**src/rtl/cpu_run_ctrl.sv**
```systemverilog
// rtl/cpu_run_ctrl.sv - command-driven load/run/dump sequencer for cpu_top
module cpu_run_ctrl #(
  parameter int             IMEM_DEPTH = 1024,
  parameter int             RUN_CNT_W  = 16,
  parameter int             NUM_REGS   = 15,
  parameter logic [3:0]     STAT_AOK   = 4'h1
) (
  input  logic                 sys_clk,
  input  logic                 rst_n,
  input  logic                 cmd_load,
  input  logic [10:0]          load_len,
  input  logic                 cmd_run,
  input  logic [RUN_CNT_W-1:0] run_cycles,
  input  logic                 cmd_dump,
  input  logic                 host_valid,
  input  logic [7:0]           host_data,
  output logic                 host_ready,
  output logic                 imem_wr_en,
  output logic [63:0]          imem_wr_addr,
  output logic [7:0]           imem_wr_data,
  output logic                 valid,
  output logic                 debug,
  output logic [3:0]           reg_addr_debug,
  output logic [7:0]           dmem_addr_debug,
  input  logic [63:0]          reg_val_debug,
  input  logic [3:0]           status,
  output logic                 dump_valid,
  output logic [3:0]           dump_idx,
  output logic [63:0]          dump_data,
  input  logic                 dump_ready,
  output logic                 busy,
  output logic                 done,
  output logic [3:0]           run_status,
  output logic [RUN_CNT_W-1:0] run_count
);

  localparam int LEN_W = 11;

  typedef enum logic [2:0] {S_IDLE, S_LOAD, S_RUN, S_DUMP, S_FIN} state_t;

  state_t               state_q, state_d;
  logic [LEN_W-1:0]     len_q, len_d;
  logic [LEN_W-1:0]     byte_cnt_q, byte_cnt_d;
  logic                 host_ready_q, host_ready_d;
  logic                 imem_wr_en_q, imem_wr_en_d;
  logic [LEN_W-1:0]     imem_wr_addr_q, imem_wr_addr_d;
  logic [7:0]           imem_wr_data_q, imem_wr_data_d;
  logic [RUN_CNT_W-1:0] run_lim_q, run_lim_d;
  logic [RUN_CNT_W-1:0] run_cnt_q, run_cnt_d;
  logic                 valid_q, valid_d;
  logic                 debug_q, debug_d;
  logic [3:0]           reg_addr_q, reg_addr_d;
  logic                 dump_valid_q, dump_valid_d;
  logic                 busy_q, busy_d;
  logic                 done_q, done_d;
  logic [3:0]           run_status_q, run_status_d;
  logic [RUN_CNT_W-1:0] run_count_q, run_count_d;

  logic [LEN_W-1:0]     load_len_sat;
  logic [LEN_W-1:0]     byte_cnt_inc;
  logic [RUN_CNT_W-1:0] run_cnt_inc;

  assign load_len_sat = (load_len > LEN_W'(IMEM_DEPTH)) ? LEN_W'(IMEM_DEPTH) : load_len;
  assign byte_cnt_inc = byte_cnt_q + LEN_W'(1);
  assign run_cnt_inc  = run_cnt_q + RUN_CNT_W'(1);

  // Next-state and next-output computation for the sequencer
  always_comb begin
    state_d        = state_q;
    len_d          = len_q;
    byte_cnt_d     = byte_cnt_q;
    host_ready_d   = host_ready_q;
    imem_wr_en_d   = 1'b0;
    imem_wr_addr_d = imem_wr_addr_q;
    imem_wr_data_d = imem_wr_data_q;
    run_lim_d      = run_lim_q;
    run_cnt_d      = run_cnt_q;
    valid_d        = valid_q;
    debug_d        = debug_q;
    reg_addr_d     = reg_addr_q;
    dump_valid_d   = dump_valid_q;
    run_status_d   = run_status_q;
    run_count_d    = run_count_q;
    done_d         = (state_q == S_FIN);

    case (state_q)
      S_IDLE: begin
        if (cmd_load) begin
          len_d        = load_len_sat;
          byte_cnt_d   = '0;
          host_ready_d = (load_len_sat != '0);
          state_d      = S_LOAD;
        end else if (cmd_run) begin
          run_lim_d = run_cycles;
          run_cnt_d = '0;
          state_d   = S_RUN;
        end else if (cmd_dump) begin
          reg_addr_d   = '0;
          debug_d      = 1'b1;
          dump_valid_d = 1'b1;
          state_d      = S_DUMP;
        end
      end
      S_LOAD: begin
        // host_ready low here only happens for a zero-length load
        if (!host_ready_q) begin
          state_d = S_FIN;
        end else if (host_valid) begin
          imem_wr_en_d   = 1'b1;
          imem_wr_addr_d = byte_cnt_q;
          imem_wr_data_d = host_data;
          byte_cnt_d     = byte_cnt_inc;
          if (byte_cnt_inc == len_q) begin
            host_ready_d = 1'b0;
            state_d      = S_FIN;
          end
        end
      end
      S_RUN: begin
        if (!valid_q) begin
          // entry cycle: either raise valid or finish straight away for a zero budget
          if (run_lim_q == '0) begin
            run_status_d = status;
            run_count_d  = '0;
            state_d      = S_FIN;
          end else begin
            valid_d = 1'b1;
          end
        end else if ((run_cnt_inc == run_lim_q) || (status != STAT_AOK)) begin
          valid_d      = 1'b0;
          run_status_d = status;
          run_count_d  = run_cnt_inc;
          state_d      = S_FIN;
        end else begin
          run_cnt_d = run_cnt_inc;
        end
      end
      S_DUMP: begin
        if (dump_ready) begin
          if (reg_addr_q == 4'(NUM_REGS - 1)) begin
            debug_d      = 1'b0;
            dump_valid_d = 1'b0;
            reg_addr_d   = '0;
            state_d      = S_FIN;
          end else begin
            reg_addr_d = reg_addr_q + 4'd1;
          end
        end
      end
      S_FIN: begin
        state_d = S_IDLE;
      end
      default: begin
        state_d = S_IDLE;
      end
    endcase

    busy_d = (state_d != S_IDLE);
  end

  // All sequencer state and registered outputs; reset aborts any operation at once
  always_ff @(posedge sys_clk or negedge rst_n) begin
    if (!rst_n) begin
      state_q        <= S_IDLE;
      len_q          <= '0;
      byte_cnt_q     <= '0;
      host_ready_q   <= 1'b0;
      imem_wr_en_q   <= 1'b0;
      imem_wr_addr_q <= '0;
      imem_wr_data_q <= '0;
      run_lim_q      <= '0;
      run_cnt_q      <= '0;
      valid_q        <= 1'b0;
      debug_q        <= 1'b0;
      reg_addr_q     <= '0;
      dump_valid_q   <= 1'b0;
      busy_q         <= 1'b0;
      done_q         <= 1'b0;
      run_status_q   <= '0;
      run_count_q    <= '0;
    end else begin
      state_q        <= state_d;
      len_q          <= len_d;
      byte_cnt_q     <= byte_cnt_d;
      host_ready_q   <= host_ready_d;
      imem_wr_en_q   <= imem_wr_en_d;
      imem_wr_addr_q <= imem_wr_addr_d;
      imem_wr_data_q <= imem_wr_data_d;
      run_lim_q      <= run_lim_d;
      run_cnt_q      <= run_cnt_d;
      valid_q        <= valid_d;
      debug_q        <= debug_d;
      reg_addr_q     <= reg_addr_d;
      dump_valid_q   <= dump_valid_d;
      busy_q         <= busy_d;
      done_q         <= done_d;
      run_status_q   <= run_status_d;
      run_count_q    <= run_count_d;
    end
  end

  assign host_ready      = host_ready_q;
  assign imem_wr_en      = imem_wr_en_q;
  assign imem_wr_addr    = {{(64 - LEN_W){1'b0}}, imem_wr_addr_q};
  assign imem_wr_data    = imem_wr_data_q;
  assign valid           = valid_q;
  assign debug           = debug_q;
  assign reg_addr_debug  = reg_addr_q;
  assign dmem_addr_debug = '0;
  assign dump_valid      = dump_valid_q;
  assign dump_idx        = reg_addr_q;
  // reg_val_debug follows reg_addr_debug, so the word stays put while the index is held
  assign dump_data       = dump_valid_q ? reg_val_debug : '0;
  assign busy            = busy_q;
  assign done            = done_q;
  assign run_status      = run_status_q;
  assign run_count       = run_count_q;

endmodule

```
**config.mk**
```make
export PLATFORM = asap7
export DESIGN_NAME = cpu_run_ctrl
export DESIGN_NICKNAME = d
export VERILOG_FILES = /design/src/rtl/cpu_run_ctrl.sv
export SDC_FILE = /design/constraint.sdc
export NUM_CORES = 1
export LEC_CHECK = 0
export BUFFER_PORTS_ARGS = -buffer_cell BUFx2_ASAP7_75t_R
export CORE_ASPECT_RATIO = 0.6
export CORE_MARGIN = 1.2
export CORE_UTILIZATION = 56
export CORNER = TC
export DETAILED_ROUTE_END_ITERATION = 6
export HOLD_SLACK_MARGIN = 5.0
export PLACE_DENSITY = 0.9
export SETUP_SLACK_MARGIN = 50.0
export SKIP_LAST_GASP = 1
export SYNTH_ARGS = -nofsm -noshare
export SYNTH_HDL_FRONTEND = slang
export SYNTH_SLANG_ARGS = --single-unit
```
**constraint.sdc**
```tcl
# times in ps, capacitances in fF
create_clock -name sys_clk -period 745 [get_ports sys_clk]
set_input_delay 111.75 -clock sys_clk [delete_from_list [all_inputs] [get_ports sys_clk]]
set_output_delay 111.75 -clock sys_clk [all_outputs]
set_load 2 [all_outputs]
```
**asap7_excerpts/config.mk**
```make
# Excerpt of asap7/config.mk
# The design's config.mk overrides what is set with ?=.
export DONT_USE_CELLS          = *x1p*_ASAP7* *xp*_ASAP7*
export DONT_USE_CELLS          += SDF* ICG*
export IO_PLACER_H             ?= M4
export IO_PLACER_V             ?= M5
export PLACE_DENSITY ?= 0.60
export MIN_ROUTING_LAYER       ?= M2
export MIN_CLK_ROUTING_LAYER   ?= M4
export MAX_ROUTING_LAYER       ?= M7
```
**asap7_excerpts/tech.lef**
```lef
# Excerpt of asap7/lef/asap7_tech_1x_201209.lef
LAYER M1
  TYPE ROUTING ;
  DIRECTION VERTICAL ;
  PITCH 0.036 ;
  WIDTH 0.018 ;
END M1
LAYER M2
  TYPE ROUTING ;
  DIRECTION HORIZONTAL ;
  WIDTH 0.018 ;
  PITCH 0.045 0.036 ;
END M2
LAYER M3
  TYPE ROUTING ;
  DIRECTION VERTICAL ;
  PITCH 0.036 ;
  WIDTH 0.018 ;
END M3
LAYER M4
  TYPE ROUTING ;
  DIRECTION HORIZONTAL ;
  PITCH 0.048 ;
  WIDTH 0.024 ;
END M4
LAYER M5
  TYPE ROUTING ;
  DIRECTION VERTICAL ;
  PITCH 0.048 ;
  WIDTH 0.024 ;
END M5
LAYER M6
  TYPE ROUTING ;
  DIRECTION HORIZONTAL ;
  PITCH 0.064 ;
  WIDTH 0.032 ;
END M6
LAYER M7
  TYPE ROUTING ;
  DIRECTION VERTICAL ;
  PITCH 0.064 ;
  WIDTH 0.032 ;
  TYPE ROUTING ;
  DIRECTION VERTICAL ;
END M7
# Excerpt of asap7/lef/asap7sc7p5t_28_R_1x_220121a.lef
SITE asap7sc7p5t
  CLASS CORE ;
  SIZE 0.054 BY 0.270 ;
END asap7sc7p5t
```
**asap7_excerpts/setRC.tcl**
```tcl
# Excerpt of asap7/setRC.tcl
# kohm/um and fF/um, for estimates until the routed wires are extracted.
set_layer_rc -layer M2 -resistance 4.62311E-02 -capacitance 1.84542E-01
set_layer_rc -layer M3 -resistance 3.63251E-02 -capacitance 1.53955E-01
set_layer_rc -layer M4 -resistance 2.03083E-02 -capacitance 1.89434E-01
set_layer_rc -layer M5 -resistance 1.93005E-02 -capacitance 1.71593E-01
set_layer_rc -layer M6 -resistance 1.18619E-02 -capacitance 1.76146E-01
set_layer_rc -layer M7 -resistance 1.25311E-02 -capacitance 1.47030E-01
set_wire_rc -signal -resistance 3.23151E-02 -capacitance 1.73323E-01
set_wire_rc -clock -resistance 5.13971E-02 -capacitance 1.44549E-01
```
**asap7_excerpts/cells.lib**
```liberty
/* Parts of the Liberty data used for synthesis and timing (excerpt, values as in the source). It
   holds, for a selection of cell families, the type with the most instances after synthesis (run
   1). It also covers part of the worst setup path after layout (run 1). Some of that path's arcs
   have their delay table, in full. Units and nominal conditions, the same in each file, are given
   once. Everything else is left out. */
/* asap7/lib/NLDM/asap7sc7p5t_INVBUF_RVT_TT_nldm_220122.lib.gz */
library (asap7sc7p5t_INVBUF_RVT_TT_nldm_211120) {
  delay_model : table_lookup;
  capacitive_load_unit (1,ff);
  leakage_power_unit : "1pW";
  time_unit : "1ps";
  voltage_unit : "1V";
  input_threshold_pct_fall : 50;
  input_threshold_pct_rise : 50;
  nom_temperature : 25;
  nom_voltage : 0.7;
  output_threshold_pct_fall : 50;
  output_threshold_pct_rise : 50;
  slew_lower_threshold_pct_fall : 10;
  slew_lower_threshold_pct_rise : 10;
  slew_upper_threshold_pct_fall : 90;
  slew_upper_threshold_pct_rise : 90;
  operating_conditions (PVT_0P7V_25C) {
    process : 1;
    temperature : 25;
    voltage : 0.7;
  }
  cell (BUFx2_ASAP7_75t_R) {
    area : 0.0729;
    leakage_power () {
      value : 136.426;
    }
    pin (Y) {
      direction : output;
      function : "A";
      max_capacitance : 92.16;
    }
    pin (A) {
      direction : input;
      capacitance : 0.534279;
      rise_capacitance : 0.534279;
      fall_capacitance : 0.53423;
    }
  }
  cell (INVx1_ASAP7_75t_R) {
    area : 0.04374;
    leakage_power () {
      value : 51.1588;
    }
    pin (Y) {
      direction : output;
      function : "!A";
      max_capacitance : 46.08;
    }
    pin (A) {
      direction : input;
      capacitance : 0.619928;
      rise_capacitance : 0.619928;
      fall_capacitance : 0.619647;
    }
  }
}
/* asap7/lib/NLDM/asap7sc7p5t_SEQ_RVT_TT_nldm_220123.lib */
library (asap7sc7p5t_SEQ_RVT_TT_nldm_220123) {
  cell (DFFASRHQNx1_ASAP7_75t_R) {
    area : 0.37908;
    leakage_power () {
      value : 288.555;
    }
    pin (QN) {
      direction : output;
      function : "IQN";
      max_capacitance : 46.08;
    }
    pin (CLK) {
      direction : input;
      capacitance : 0.462899;
      rise_capacitance : 0.462899;
      fall_capacitance : 0.461096;
    }
    pin (D) {
      direction : input;
      capacitance : 0.561679;
      rise_capacitance : 0.561679;
      fall_capacitance : 0.558755;
    }
    pin (RESETN) {
      direction : input;
      capacitance : 0.73979;
      rise_capacitance : 0.73979;
      fall_capacitance : 0.737324;
    }
    pin (SETN) {
      direction : input;
      capacitance : 1.07945;
      rise_capacitance : 1.07724;
      fall_capacitance : 1.07945;
    }
    ff (IQN,IQNN) {
      clear : "!SETN";
      clocked_on : "CLK";
      next_state : "!D";
      preset : "!RESETN";
    }
  }
}
/* asap7/lib/NLDM/asap7sc7p5t_SIMPLE_RVT_TT_nldm_211120.lib.gz */
library (asap7sc7p5t_SIMPLE_RVT_TT_nldm_211120) {
  lu_table_template (delay_template_7x7_x1) {
    variable_1 : input_net_transition;
    variable_2 : total_output_net_capacitance;
  }
  cell (NAND3x1_ASAP7_75t_R) {
    area : 0.16038;
    pin (Y) {
      direction : output;
      function : "(!A) + (!B) + (!C)";
      max_capacitance : 46.08;
      timing () {
        related_pin : "C";
        timing_sense : negative_unate;
        timing_type : combinational;
        cell_rise (delay_template_7x7_x1) {
          index_1 ("5, 10, 20, 40, 80, 160, 320");
          index_2 ("0.72, 1.44, 2.88, 5.76, 11.52, 23.04, 46.08");
          values ( \
            "14.3308, 17.3499, 23.2327, 34.827, 57.7719, 103.452, 194.66", \
            "15.9856, 19.0814, 24.9986, 36.5961, 59.5413, 105.156, 196.358", \
            "19.6811, 22.6392, 28.6298, 40.2917, 63.1723, 108.762, 199.952", \
            "26.6235, 30.1082, 36.1532, 47.869, 70.7125, 116.105, 207.285", \
            "36.7988, 41.532, 49.5741, 63.0494, 86.2338, 131.619, 222.094", \
            "51.4997, 57.6009, 69.02, 86.9376, 115.85, 161.586, 252.405", \
            "73.8388, 82.1923, 96.8506, 121.216, 160.537, 220.187, 313.753" \
          );
        }
      }
    }
    pin (A) {
      direction : input;
      capacitance : 1.29358;
      rise_capacitance : 1.29249;
      fall_capacitance : 1.29358;
    }
    pin (B) {
      direction : input;
      capacitance : 1.26033;
      rise_capacitance : 1.26033;
      fall_capacitance : 1.20717;
    }
    pin (C) {
      direction : input;
      capacitance : 1.208;
      rise_capacitance : 1.208;
      fall_capacitance : 1.14982;
    }
  }
  cell (OR4x1_ASAP7_75t_R) {
    area : 0.10206;
    pin (Y) {
      direction : output;
      function : "(A) + (B) + (C) + (D)";
      max_capacitance : 46.08;
      timing () {
        related_pin : "B";
        timing_sense : positive_unate;
        timing_type : combinational;
        cell_fall (delay_template_7x7_x1) {
          index_1 ("5, 10, 20, 40, 80, 160, 320");
          index_2 ("0.72, 1.44, 2.88, 5.76, 11.52, 23.04, 46.08");
          values ( \
            "34.338, 38.4063, 45.0185, 56.0514, 75.7499, 113.464, 188.187", \
            "35.3552, 39.434, 46.0291, 57.0658, 76.7878, 114.492, 189.221", \
            "37.5363, 41.6042, 48.1986, 59.2439, 78.9521, 116.69, 191.4", \
            "42.1769, 46.2311, 52.866, 63.899, 83.5631, 121.275, 196.013", \
            "49.3899, 53.6617, 60.4896, 71.8317, 91.7006, 129.451, 204.191", \
            "60.6361, 65.0833, 72.185, 83.6649, 103.801, 142.077, 216.887", \
            "78.3083, 83.2131, 90.7215, 102.581, 122.955, 161.18, 236.412" \
          );
        }
      }
    }
    pin (A) {
      direction : input;
      capacitance : 0.596175;
      rise_capacitance : 0.596175;
      fall_capacitance : 0.592498;
    }
    pin (B) {
      direction : input;
      capacitance : 0.551855;
      rise_capacitance : 0.541074;
      fall_capacitance : 0.551855;
    }
    pin (C) {
      direction : input;
      capacitance : 0.547777;
      rise_capacitance : 0.537029;
      fall_capacitance : 0.547777;
    }
    pin (D) {
      direction : input;
      capacitance : 0.567232;
      rise_capacitance : 0.554792;
      fall_capacitance : 0.567232;
    }
  }
}
```
Yosys cells after proc, flatten, opt, wreduce, memory -nomap -nowiden
Index checks and enable logic that the tools add are counted.
{"block": "totals", "register_bits": 106, "inputBits": 110, "out_inout_bits": 179, "word_cells": 111}
{"block": "classes", "add_sub_neg": 3, "magnitude_cmp": 1, "eq_ne": 20, "n_mux": 52, "n_bitwise": 1, "reduce_logical": 18}
{"operator": "$mux 16", "count": 7}
{"operator": "$mux 64", "count": 1}
{"operator": "$mux 11", "count": 4}
{"operator": "$mux 3", "count": 11}
{"operator": "$mux 4", "count": 8}
{"operator": "$pmux 16 s2", "count": 1}
{"operator": "$ne 2x2->1 const B", "count": 11}
{"operator": "$pmux 11 s2", "count": 1}
{"operator": "$add 16x1->16 const B", "count": 1}
{"operator": "$eq 16x16->1", "count": 1}
{"operator": "$logic_not 16->1", "count": 1}
{"operator": "$mux 1", "count": 15}
{"operator": "$pmux 3 s4", "count": 1}
{"operator": "$add 11x1->11 const B", "count": 1}
{"operator": "$eq 11x11->1", "count": 1}
{"operator": "$gt 11x11->1 const B", "count": 1}
{"operator": "$reduce_bool 11->1", "count": 1}
{"operator": "$reduce_and 5->1", "count": 2}
{"operator": "$reduce_and 3->1", "count": 3}
{"operator": "$pmux 4 s2", "count": 1}
{"operator": "$reduce_bool 2->1", "count": 4}
{"operator": "$eq 3x2->1 const B", "count": 2}
{"operator": "$reduce_and 6->1", "count": 1}
{"operator": "$add 4x1->4 const B", "count": 1}
{"operator": "12 further kinds", "count": 14}

Longest topological paths before layout
Gate-level depths: netlist (run 1).
{"block": "logic_depth", "ltp_word": 7, "ltp_mapped": 13, "mapped_depth_nobuf": 8}

Worst setup path before layout (run 1)
OpenSTA, ideal clock, no wires.
{"block": "synth_timing", "path_type": "register to register", "start": "register run_cnt_q[2]", "end": "register run_count_q[5], in the netlist run_count[5]", "setup_time_ps": 26.9, "t_arrival_ps": 416.6, "t_required_ps": 718.1, "slack_ps": 301.5, "stages_incl_launch_ff": 14, "n_path_buf": 5, "synth_period_minus_slack_ps": 443.5, "path_cell_list": "DFFASRHQNx1 -> BUFx4f -> OR4x1 -> BUFx6f -> BUFx12f -> AND2x4 -> OA21x2 -> OR5x1 -> OR5x1 -> OA21x2 -> BUFx6f -> BUFx4f -> OR4x1 -> OAI21x1"}
{"block": "synth_between", "elab_chain_cells": 5, "word_cells_on_any_way": 7, "cone_classes": "add/sub: 1; eq/ne: 2; mux: 2; reduce/logical: 2"}
{"item": "start, declared", "line": "49", "text": "logic [RUN_CNT_W-1:0] run_cnt_q, run_cnt_d;"}
{"item": "start signal, assigned", "line": "190", "text": "run_cnt_q <= run_cnt_d;"}
{"item": "$add 16x1->16 (*)", "line": "65", "text": "assign run_cnt_inc = run_cnt_q + RUN_CNT_W'(1);"}
{"item": "$eq 16x16->1", "line": "129", "text": "end else if ((run_cnt_inc == run_lim_q) || (status != STAT_AOK)) begin"}
{"item": "$logic_or 1x1->1", "line": "129"}
{"item": "$ne 2x1->1 (no line)"}
{"item": "$reduce_and 3->1 (no line)"}
{"item": "end signal, assigned", "line": "198", "text": "run_count_q <= run_count_d;"}
{"item": "end, declared", "line": "57", "text": "logic [RUN_CNT_W-1:0] run_count_q, run_count_d;"}
Every way passes the cells marked *; elsewhere a longest branch is shown, timed or not. The select of a mux whose other input is x is not followed.
A chain may end at the register's enable or synchronous reset.

Worst setup path in the final report (run 1)
{"block": "layout_timing", "start": "register run_cnt_q[1]", "end": "register run_count_q[4], in the netlist run_count[4]"}
Same word-level chain as after synthesis.

The excerpt's cells in the synthesized netlist (run 1)
{"cell": "DFFASRHQNx1", "count": 106, "total_area_um2": 40.182}
{"cell": "INVx1", "count": 98, "total_area_um2": 4.287}
{"cell": "BUFx2", "count": 94, "total_area_um2": 6.853}
{"cell": "OR4x1", "count": 16, "total_area_um2": 1.633}
{"cell": "NAND3x1", "count": 3, "total_area_um2": 0.481}
{"cell": "types not in the excerpt (36)", "count": 447, "total_area_um2": 46.466}
{"cell": "all cells", "count": 764, "total_area_um2": 99.902}

Worst setup path after layout (run 1), arc by arc
Loads are pin plus wire capacitance. Wire resistance can move a delay away from a plain table lookup.
{"block": "layout_path_start", "path_type": "register to register", "launch_clk_at_ps": 67.2}
{"cell": "DFFASRHQNx1", "pins": "CLK -> QN", "edge_in_out": "rise -> fall", "input_wire_delay_ps": 0.0, "in_slew_ps": 32.3, "fanout": 9, "output_load_fF": 7.88, "arc_delay_ps": 96.7}
{"cell": "OR4x1", "pins": "B -> Y", "edge_in_out": "fall -> fall", "input_wire_delay_ps": 1.3, "in_slew_ps": 73.4, "fanout": 15, "output_load_fF": 17.43, "arc_delay_ps": 107.6}
{"cell": "OR3x1", "pins": "A -> Y", "edge_in_out": "fall -> fall", "input_wire_delay_ps": 4.3, "in_slew_ps": 134.4, "fanout": 6, "output_load_fF": 4.72, "arc_delay_ps": 67.9}
{"cell": "OR4x1", "pins": "C -> Y", "edge_in_out": "fall -> fall", "input_wire_delay_ps": 0.6, "in_slew_ps": 42.3, "fanout": 3, "output_load_fF": 2.55, "arc_delay_ps": 52.2}
{"cell": "NAND3x1", "pins": "C -> Y", "edge_in_out": "fall -> rise", "input_wire_delay_ps": 0.3, "in_slew_ps": 27.9, "fanout": 1, "output_load_fF": 0.72, "arc_delay_ps": 22.4}
{"cell": "AO21x1", "pins": "A2 -> Y", "edge_in_out": "rise -> rise", "input_wire_delay_ps": 0.1, "in_slew_ps": 22.4, "fanout": 2, "output_load_fF": 1.66, "arc_delay_ps": 25.8}
{"cell": "OA21x2", "pins": "A1 -> Y", "edge_in_out": "rise -> rise", "input_wire_delay_ps": 0.2, "in_slew_ps": 19.4, "fanout": 27, "output_load_fF": 24.22, "arc_delay_ps": 67.5}
{"cell": "AO21x1", "pins": "A2 -> Y", "edge_in_out": "rise -> rise", "input_wire_delay_ps": 9.3, "in_slew_ps": 123.7, "fanout": 20, "output_load_fF": 15.87, "arc_delay_ps": 94.4}
{"cell": "AO32x1", "pins": "B1 -> Y", "edge_in_out": "rise -> rise", "input_wire_delay_ps": 5.2, "in_slew_ps": 151.9, "fanout": 1, "output_load_fF": 0.80, "arc_delay_ps": 50.5}
{"block": "layout_path_end", "t_arrival_ps": 673.7, "t_required_ps": 794.2, "slack_ps": 120.5}

==> metrics, run 1 <==
via density per instance=6.96; Leak=0.0825 uW; element type at the critical path end=flip-flop; DRT antenna net count=0; GRT Total Usage=12.1%; YS warnings=1; Wirelength per Cell=2.24 um; WP data required=794 ps; Sw Share=41.0%; Initial Util=58.2%; switching power=303 uW; first-pass GRT wire length=3870 um; setup violators final=0; grt ovf=0; post-synthesis register bit count=106; H-tree Lvls=3; die area=250 um2; vias in the first global route=7171; PnR worst setup slack=120 ps; Comb pwr share=49.0%; Hold-fix buffers, CTS=0; synthesized instance count=764; worst reg-to-reg setup slack=120 ps; Max clock buf depth=2; peak supply drop=1.89 mV; CORE AREA=172 um2; largest net degree at the start of global routing=67; hold_ws=46.9 ps; Worst-Skew Late Latency=69 ps; WP data arrival=674 ps; max cap viols=0; Clk network pwr share=12.4%; Die Y=12.7 um; Port-buffer cells=227; CTS Sinks=106; Power per Cell Area=6170 nW/um2; pre-CTS WS=144 ps; sequential area share after synthesis=40.2%; I/O Pins=289; Slew Viols, Final=0; Hold Path Class=primary input to async pin; Hold Vio Cnt, Final=0; Worst-Margin Slew=211 ps; Reg2Reg Depth=8; drt initial violations=303; RSZ-0062 raised after global routing=false; Die Wd=19.6 um; Inserted Clock Buffers=9; Worst-path clk slew=34 ps; vias=7945; Crit. Startpoint=run_cnt_q[1]; Period minus WS final=625 ps; CTS resizes=0; Tcrit/Tclk final=83.8%; Reg-to-Reg End=run_count[4]; Async SR Flop Fraction=100%; crit path kind=flip-flop to flip-flop; wirelength, routed=2560 um; status=finished, final reports clean; fin nets=1173; Final GP Congestion=0.611; syn_area_per_cell=0.131 um2; DP HPWL=2080 um; CTS tree=built; slew margin rel.=33.9%; DRC violations left=0; Layout area overhead=19.8%; setup bufs post-CTS=0; row count=37; f_max=1600 MHz; Pint=436 uW; cell area after synthesis=99.9 um2; r2r startpoint=run_cnt_q[1]; ant diodes=0; CP Max Fanout=27; Flop pwr share=38.6%; share of layout cells above drive strength 1=37.8%; Post-synth top flop=DFFASRHQNx1; DRT Pass-1 Iters=4; post-synth cell types=41; final worst clock skew=6.06 ps; Root Driver=BUFx4; setup_tns=0 ps; Startpoint Class=flip-flop
[area by class of cell]
type | count | area, um2
clock buffer | 10 | 1.09
clock inverter | 6 | 0.991
fill | 941 | 51.8
inverter | 98 | 4.29
multi-input combinational | 450 | 46.8
sequential | 106 | 40.2
tap | 74 | 2.16
tie | 167 | 7.30
timing repair buffer | 231 | 16.9
[power groups by stage]
stage	clock, uW	sequential (uW)	combinational (uW)
final	91.6	286	362
after global routing	96.8	290	379
after CTS	92.1	285	361
after detailed placement	0	290	360
after global placement	0	288	355
after floorplan	0	264	319
[sequential cells by signal, summed over array words and instances, names as in the netlist]
name and flops:
run_status 4, run_cnt_q 16, busy 1, state_q 3, done 1, valid 1
imem_wr_data 8, host_ready 1, byte_cnt_q 11, imem_wr_en 1, imem_wr_addr_q 11, run_lim_q 16
len_q 11, dump_valid 1, run_count 16, dump_idx 4
[cells in the final DEF (no fill, tap or decap), types with 17 or more instances in the layout]
cell         synthesis  final
OAI21x1             18     18
NOR2x1              37     37
BUFx2               94    226
INVx1               98     98
XNOR2x2             23     23
OA21x2              23     23
AO21x1              72     72
TIELOx1              1     61
NAND2x1             20     20
TIEHIx1              1    106
OR3x1               26     26
AND4x1              17     17
AND2x2              78     78
DFFASRHQNx1        106    106
AND3x1              39     39
[worst max-delay path, cell delays in order, from the launching register on]
cell	delay, ps
DFFASRHQNx1	97
OR4x1	108
OR3x1	68
OR4x1	52
NAND3x1	22
AO21x1	26
OA21x2	68
AO21x1	94
AO32x1	51
[cells in the mapped netlist (4+ instances only)]
master | count | area share (%)
AND5x1 | 4 | 0.47
AND2x2 | 78 | 6.8
DFFASRHQNx1 | 106 | 40
OR2x2 | 5 | 0.44
AO32x1 | 8 | 0.93
AO22x1 | 6 | 0.79
AND3x1 | 39 | 3.4
AND4x1 | 17 | 1.7
OAI21x1 | 18 | 2.1
OR3x1 | 26 | 2.3
XNOR2x2 | 23 | 3.7
BUFx3 | 7 | 0.61
AOI211x1 | 7 | 1.2
AOI21x1 | 9 | 1.1
AO22x2 | 9 | 1.3
NOR2x1 | 37 | 3.2
OR4x1 | 16 | 1.6
BUFx2 | 94 | 6.9
OR5x1 | 5 | 0.58
AO21x1 | 72 | 6.3
XOR2x2 | 11 | 1.8
NAND2x1 | 20 | 1.8
INVx1 | 98 | 4.3
OA21x2 | 23 | 2.3
BUFx6f | 4 | 0.58
[cell families (layout without fill, tap and decap cells)]
| group | after synthesis | after routing | synth area share [%] |
|---|---|---|---|
| xor gates and xnor gates | 35 | 35 | 5.63 |
| AOI/OAI and AO/OA | 159 | 159 | 17.3 |
| other | 2 | 167 | 0.0876 |
| DFF | 106 | 106 | 40.2 |
| buffers and inverters | 206 | 345 | 12.8 |
| and+or+nand+nor | 256 | 256 | 23.9 |
[metal layers]
layer	routed length, um	GRT usage [%]
M5	180	5.05
M6	0	0
M7	0	0
M4	431	4.91
M3	1050	21.0
M2	890	29.0
[worst max-delay path by stage]
stage | endpoint | slack (ps) | cells past startpoint
floorplan | run_count[5] | 301 | 13
global placement | run_count[4] | 157 | 8
detailed placement | run_count[4] | 144 | 8
CTS | run_count[4] | 140 | 8
global route | run_count[4] | 115 | 8
finish | run_count[4] | 120 | 8
[through the flow]
step	power (uW)	area [um2]	utilization, %	std cells
after detailed placement	649	118	68.6	1126
after CTS	738	120	69.8	1142
final	739	120	69.8	1142
after global routing	765	120	69.8	1142
after floorplan	583	107	-	929
after global placement	643	118	68.6	1126
Power figures use the tool's default switching activity.
==> run 2, diff against run 1 <==
--- a/config.mk
+++ b/config.mk
@@ -8,11 +8,11 @@
 export BUFFER_PORTS_ARGS = -buffer_cell BUFx2_ASAP7_75t_R
 export CORE_ASPECT_RATIO = 0.6
 export CORE_MARGIN = 1.2
-export CORE_UTILIZATION = 56
+export CORE_UTILIZATION = 52
 export CORNER = TC
 export DETAILED_ROUTE_END_ITERATION = 6
 export HOLD_SLACK_MARGIN = 5.0
-export PLACE_DENSITY = 0.9
+export PLACE_DENSITY = 0.84
 export SETUP_SLACK_MARGIN = 50.0
 export SKIP_LAST_GASP = 1
 export SYNTH_ARGS = -nofsm -noshare
==> constraint.sdc (replaced) <==
# times in ps, capacitances in fF
create_clock -name sys_clk -period 640 [get_ports sys_clk]
set_input_delay 96 -clock sys_clk [delete_from_list [all_inputs] [get_ports sys_clk]]
set_output_delay 96 -clock sys_clk [all_outputs]
set_load 2 [all_outputs]
==> run 2 against run 1 <==
Net effect: combinational power is 16% higher; die area is 6.5% higher; maximum frequency is 14% higher; via count is 0.77% lower; sequential share of layout area is 0.057 points lower; power is 17% higher.
==> metrics, run 2 (same netlist as run 1, synthesis figures left out) <==
fin nets=1176; Die Wd=20.3 um; drt initial violations=169; via density per instance=6.86; grt ovf=0; largest net degree at the start of global routing=73; Wirelength per Cell=2.16 um; Root Driver=BUFx4; Hold Path Class=primary input to async pin; first-pass GRT wire length=3720 um; peak per-stage delay on the critical path=96 ps; Initial Util=53.2%; cell family with most CP delay=simple AND/OR/NAND/NOR gates; Clk network pwr share=12.4%; Sw Share=41.0%; final worst clock skew=6.31 ps; WP data arrival=615 ps; Hold-fix buffers, CTS=0; wirelength, routed=2480 um; CP cell instances=OR4x1 -> BUFx3 -> AND2x4 -> OA21x2 -> OR5x1 -> OR5x1 -> OA21x2 -> AO21x1 -> AO32x1; final total power=861 uW; Worst-Margin Slew=288 ps; H-tree Lvls=3; Slew Viols, Final=0; CORE AREA=188 um2; CP max stage cell=DFFASRHQNx1; Layout area overhead=20.1%; Bufs and invs on worst path=1; Reg2Reg Depth=9; worst reg-to-reg setup slack=90 ps; Pint=508 uW; Port-buffer cells=227; ant diodes=0; fillers=1068; setup violators final=0; Hold Vio Cnt, Final=0; slew margin rel.=9.98%; Inserted Clock Buffers=9; WP data required=705 ps; Die Y=13.1 um; DRT antenna net count=0; status=finished, final reports clean; multi-input logic area=46.8 um2; DRC violations left=0; Reg-to-Reg End=run_count[10]; CTS resizes=0; vias in the first global route=7100; Final Cell Area=120 um2; Power per Cell Area=7180 nW/um2; setup bufs post-CTS=0; commonest cells after routing, fill and taps aside=BUFx2 (226), DFFASRHQNx1 (106), TIEHIx1 (106), INVx1 (98), AND2x2 (78); CTS tree=built; Worst-path clk slew=32 ps; DRT Pass-1 Iters=4; hold_ws=39.8 ps; crit path kind=flip-flop to flip-flop; element type at the critical path end=flip-flop; Final GP Congestion=0.618; FF+latch area=40.2 um2; share of layout cells above drive strength 1=38.0%; vias=7884; CTS Sinks=106; RSZ-0062 raised after global routing=false; Leak=0.0832 uW; die area=267 um2; commonest non-fill, non-tap cell in the layout=BUFx2; DP HPWL=2030 um; switching power=353 uW; CP Max Fanout=20; setup_tns=0 ps; peak supply drop=2.08 mV; max cap viols=0; row count=39; Max clock buf depth=2; Post-DP Area=118 um2; Flop pwr share=38.8%; Tcrit/Tclk final=86.0%; Worst-Skew Late Latency=69 ps; Comb pwr share=48.8%; GRT Total Usage=10.8%; r2r startpoint=run_cnt_q[2]; Period minus WS final=550 ps; f_max=1820 MHz; Startpoint Class=flip-flop; I/O Pins=289
## run 2: cell count changes in the layout (fill, tap and decap cells not counted), sizes merged
cell and delta:
BUF +3, CKINVDC -1, INV +1
## run 2: power by group through the flow
stage / Combinational [uW] / Clock, uW / Sequential (uW)
final: 421 / 107 / 334
after global routing: 441 / 113 / 338
after CTS: 421 / 108 / 332
after detailed placement: 419 / 0 / 338
after global placement: 415 / 0 / 336
after floorplan: 371 / 0 / 307
## run 2: worst max-delay path by stage
stage	from	to	slack [ps]	depth (start not counted)
6_report	run_cnt_q[2]	run_count[10]	90	9
5_1_grt	run_cnt_q[2]	run_count[15]	81	9
4_1_cts	run_cnt_q[2]	run_count[12]	98	9
3_5_place_dp	run_cnt_q[2]	run_count[2]	104	9
3_3_place_gp	run_cnt_q[2]	run_count[2]	111	9
2_1_floorplan	run_cnt_q[2]	run_count[5]	196	13
## run 2: routing by layer
layer	GRT usage, %	up-vias	wire (um)
M4	5.25	180	429
M5	5.02	2	175
M2	26.2	4071	899
M6	0	0	0
M1	-	2892	-
M3	17.7	739	975
M7	0	-	0
## run 2: worst register-to-register path, delay by kind of cell (launching register included)
| family | cells | stage delay, ps |
|---|---|---|
| AOI/OAI and AO/OA | 4 | 202 |
| buffers and inverters | 1 | 48 |
| DFF | 1 | 96 |
| and+or+nand+nor | 4 | 201 |
## run 2: cell type report
class / instances / share of cell area, %
clock buffer: 10 / 0.912
clock inverter: 6 / 0.681
inverter: 98 / 3.57
multi-input combinational: 450 / 39.0
sequential: 106 / 33.5
tap: 78 / 1.90
tie: 167 / 6.09
timing repair buffer: 234 / 14.3
## run 2: metrics by stage
stage / setup WS (ps) / utilization, % / cells
after global placement: 111 / 62.9 / 1133
after floorplan: 196 / - / 929
after global routing: 81.2 / 63.9 / 1149
final: 89.9 / 63.9 / 1149
after detailed placement: 104 / 62.9 / 1133
after CTS: 98.3 / 63.9 / 1149
==> run 3, diff against run 2 <==
--- a/config.mk
+++ b/config.mk
@@ -5,7 +5,7 @@
 export SDC_FILE = /design/constraint.sdc
 export NUM_CORES = 1
 export LEC_CHECK = 0
-export BUFFER_PORTS_ARGS = -buffer_cell BUFx2_ASAP7_75t_R
+export BUFFER_PORTS_ARGS = -buffer_cell BUFx3_ASAP7_75t_R
 export CORE_ASPECT_RATIO = 0.6
 export CORE_MARGIN = 1.2
 export CORE_UTILIZATION = 52
@@ -13,6 +13,7 @@
 export DETAILED_ROUTE_END_ITERATION = 6
 export HOLD_SLACK_MARGIN = 5.0
 export PLACE_DENSITY = 0.84
+export REMOVE_ABC_BUFFERS = 1
 export SETUP_SLACK_MARGIN = 50.0
 export SKIP_LAST_GASP = 1
 export SYNTH_ARGS = -nofsm -noshare
==> run 3 against run 2 <==
Net effect: sequential cell count unchanged; first-iteration DRC count decreased by 1.2%; final cell count fell by 0.17%; design area rose by 2.7%; clock power grew 9%; combinational power is 4.8% higher; critical path depth is the same; sequential power barely moved.
==> metrics, run 3 (same netlist as run 1, synthesis figures left out) <==
DRT antenna net count=0; Root Driver=BUFx4; Worst-Margin Slew=219 ps; Tcrit/Tclk final=83.0%; CTS tree=built; vias in the first global route=6827; routed wire length on M3=1010 um; vias=7851; Die Y=13.1 um; Power per Cell Area=7240 nW/um2; element type at the critical path end=flip-flop; peak supply drop=2.12 mV; Worst-path clk slew=29 ps; via density per instance=6.84; CTS resizes=0; fin util=65.6%; CORE AREA=188 um2; Period minus WS final=531 ps; status=finished, final reports clean; drt initial violations=167; setup bufs post-CTS=0; Wirelength per Cell=2.16 um; RSZ-0062 raised after global routing=false; worst reg-to-reg setup slack=109 ps; setup violators final=0; fin nets=1174; commonest cells after routing, fill and taps aside=BUFx3 (232), DFFASRHQNx1 (106), TIEHIx1 (106), INVx1 (97), AND2x2 (78); share of layout cells above drive strength 1=38.0%; CP max stage cell=DFFASRHQNx1; CP cell instances=OR4x1 -> NOR3x1 -> XNOR2x2 -> AO221x1 -> OR5x1 -> OA21x2 -> BUFx3 -> NOR3x2 -> AO32x1; GRT Total Usage=10.8%; largest net degree at the start of global routing=67; DRC violations left=0; cell family with most CP delay=simple AND/OR/NAND/NOR gates; commonest non-fill, non-tap cell in the layout=BUFx3; die area=267 um2; WL M4=428 um; Bufs and invs on worst path=1; I/O Pins=289; Inserted Clock Buffers=9; slew margin rel.=31.7%; Startpoint Class=flip-flop; WL M2=927 um; crit path kind=flip-flop to flip-flop; H-tree Lvls=3; Hold Path Class=primary input to flip-flop; peak per-stage delay on the critical path=97 ps; Hold Vio Cnt, Final=0; Max clock buf depth=2; row count=39; final total power=892 uW; DP HPWL=1990 um; grt ovf=0; Leak=0.0917 uW; Slew Viols, Final=0; wirelength, routed=2480 um; max cap viols=0; Final GP Congestion=0.563; DRT Pass-1 Iters=4; Hold-fix buffers, CTS=0; f_max=1880 MHz; CP Max Fanout=26; fillers=1007; WP data arrival=581 ps; ant diodes=0; Die Wd=20.3 um; final worst clock skew=4.55 ps; CTS Sinks=106; Layout area overhead=23.2%; Port-buffer cells=227; first-pass GRT wire length=3690 um; Worst-Skew Late Latency=68 ps; setup_tns=0 ps; WP data required=690 ps; Initial Util=53.2%
==> run 3: layer usage <==
metal,up-vias,part of all wire (%),track usage (%)
M7,-,0,0
M4,135,17,5.17
M5,4,4.4,3.27
M2,4099,37,27.3
M6,0,0.081,0
M3,725,41,18.0
M1,2888,-,-
==> run 3: metrics by stage <==
stage / hold WS (ps) / worst slack, ps / instance area [um2] / cells
3_3_place_gp: 56.8 / 125 / 121 / 1131
5_1_grt: 35.0 / 95.6 / 123 / 1147
2_1_floorplan: 54.8 / 110 / 98.6 / 821
4_1_cts: 39.6 / 116 / 123 / 1147
3_5_place_dp: 56.9 / 116 / 121 / 1131
6_report: 41.7 / 109 / 123 / 1147
==> run 3: path summary, 6_finish.rpt <==
| path | end | cells past startpoint | startpoint |
|---|---|---|---|
| setup / recovery | run_count[2] | 9 | run_cnt_q[1] |
| hold / removal | run_lim_q[2] | 2 | run_cycles[2] |
| setup reg to reg | run_count[2] | 9 | run_cnt_q[1] |
| hold reg to reg | dump_idx[3] | 1 | dump_idx[3] |
| max in group asynchronous | run_lim_q[6] | 2 | rst_n |
| min in group asynchronous | imem_wr_addr_q[3] | 1 | rst_n |
==> run 3: where the power goes <==
group          switching, uW  internal (uW)
sequential              75.3            258
clock                   64.0           53.4
combinational            209            231
==> run 3: layout make-up <==
type / instances / area (um2) / area share [%]
well taps: 78 / 2.27 / 1.85
flip-flops and latches: 106 / 40.2 / 32.6
repair buffers: 232 / 20.3 / 16.5
clock inverters: 2 / 0.175 / 0.142
tie cells: 167 / 7.30 / 5.93
multi-input cells: 450 / 46.8 / 38.0
clock buffers: 14 / 1.78 / 1.44
inverters: 98 / 4.30 / 3.49
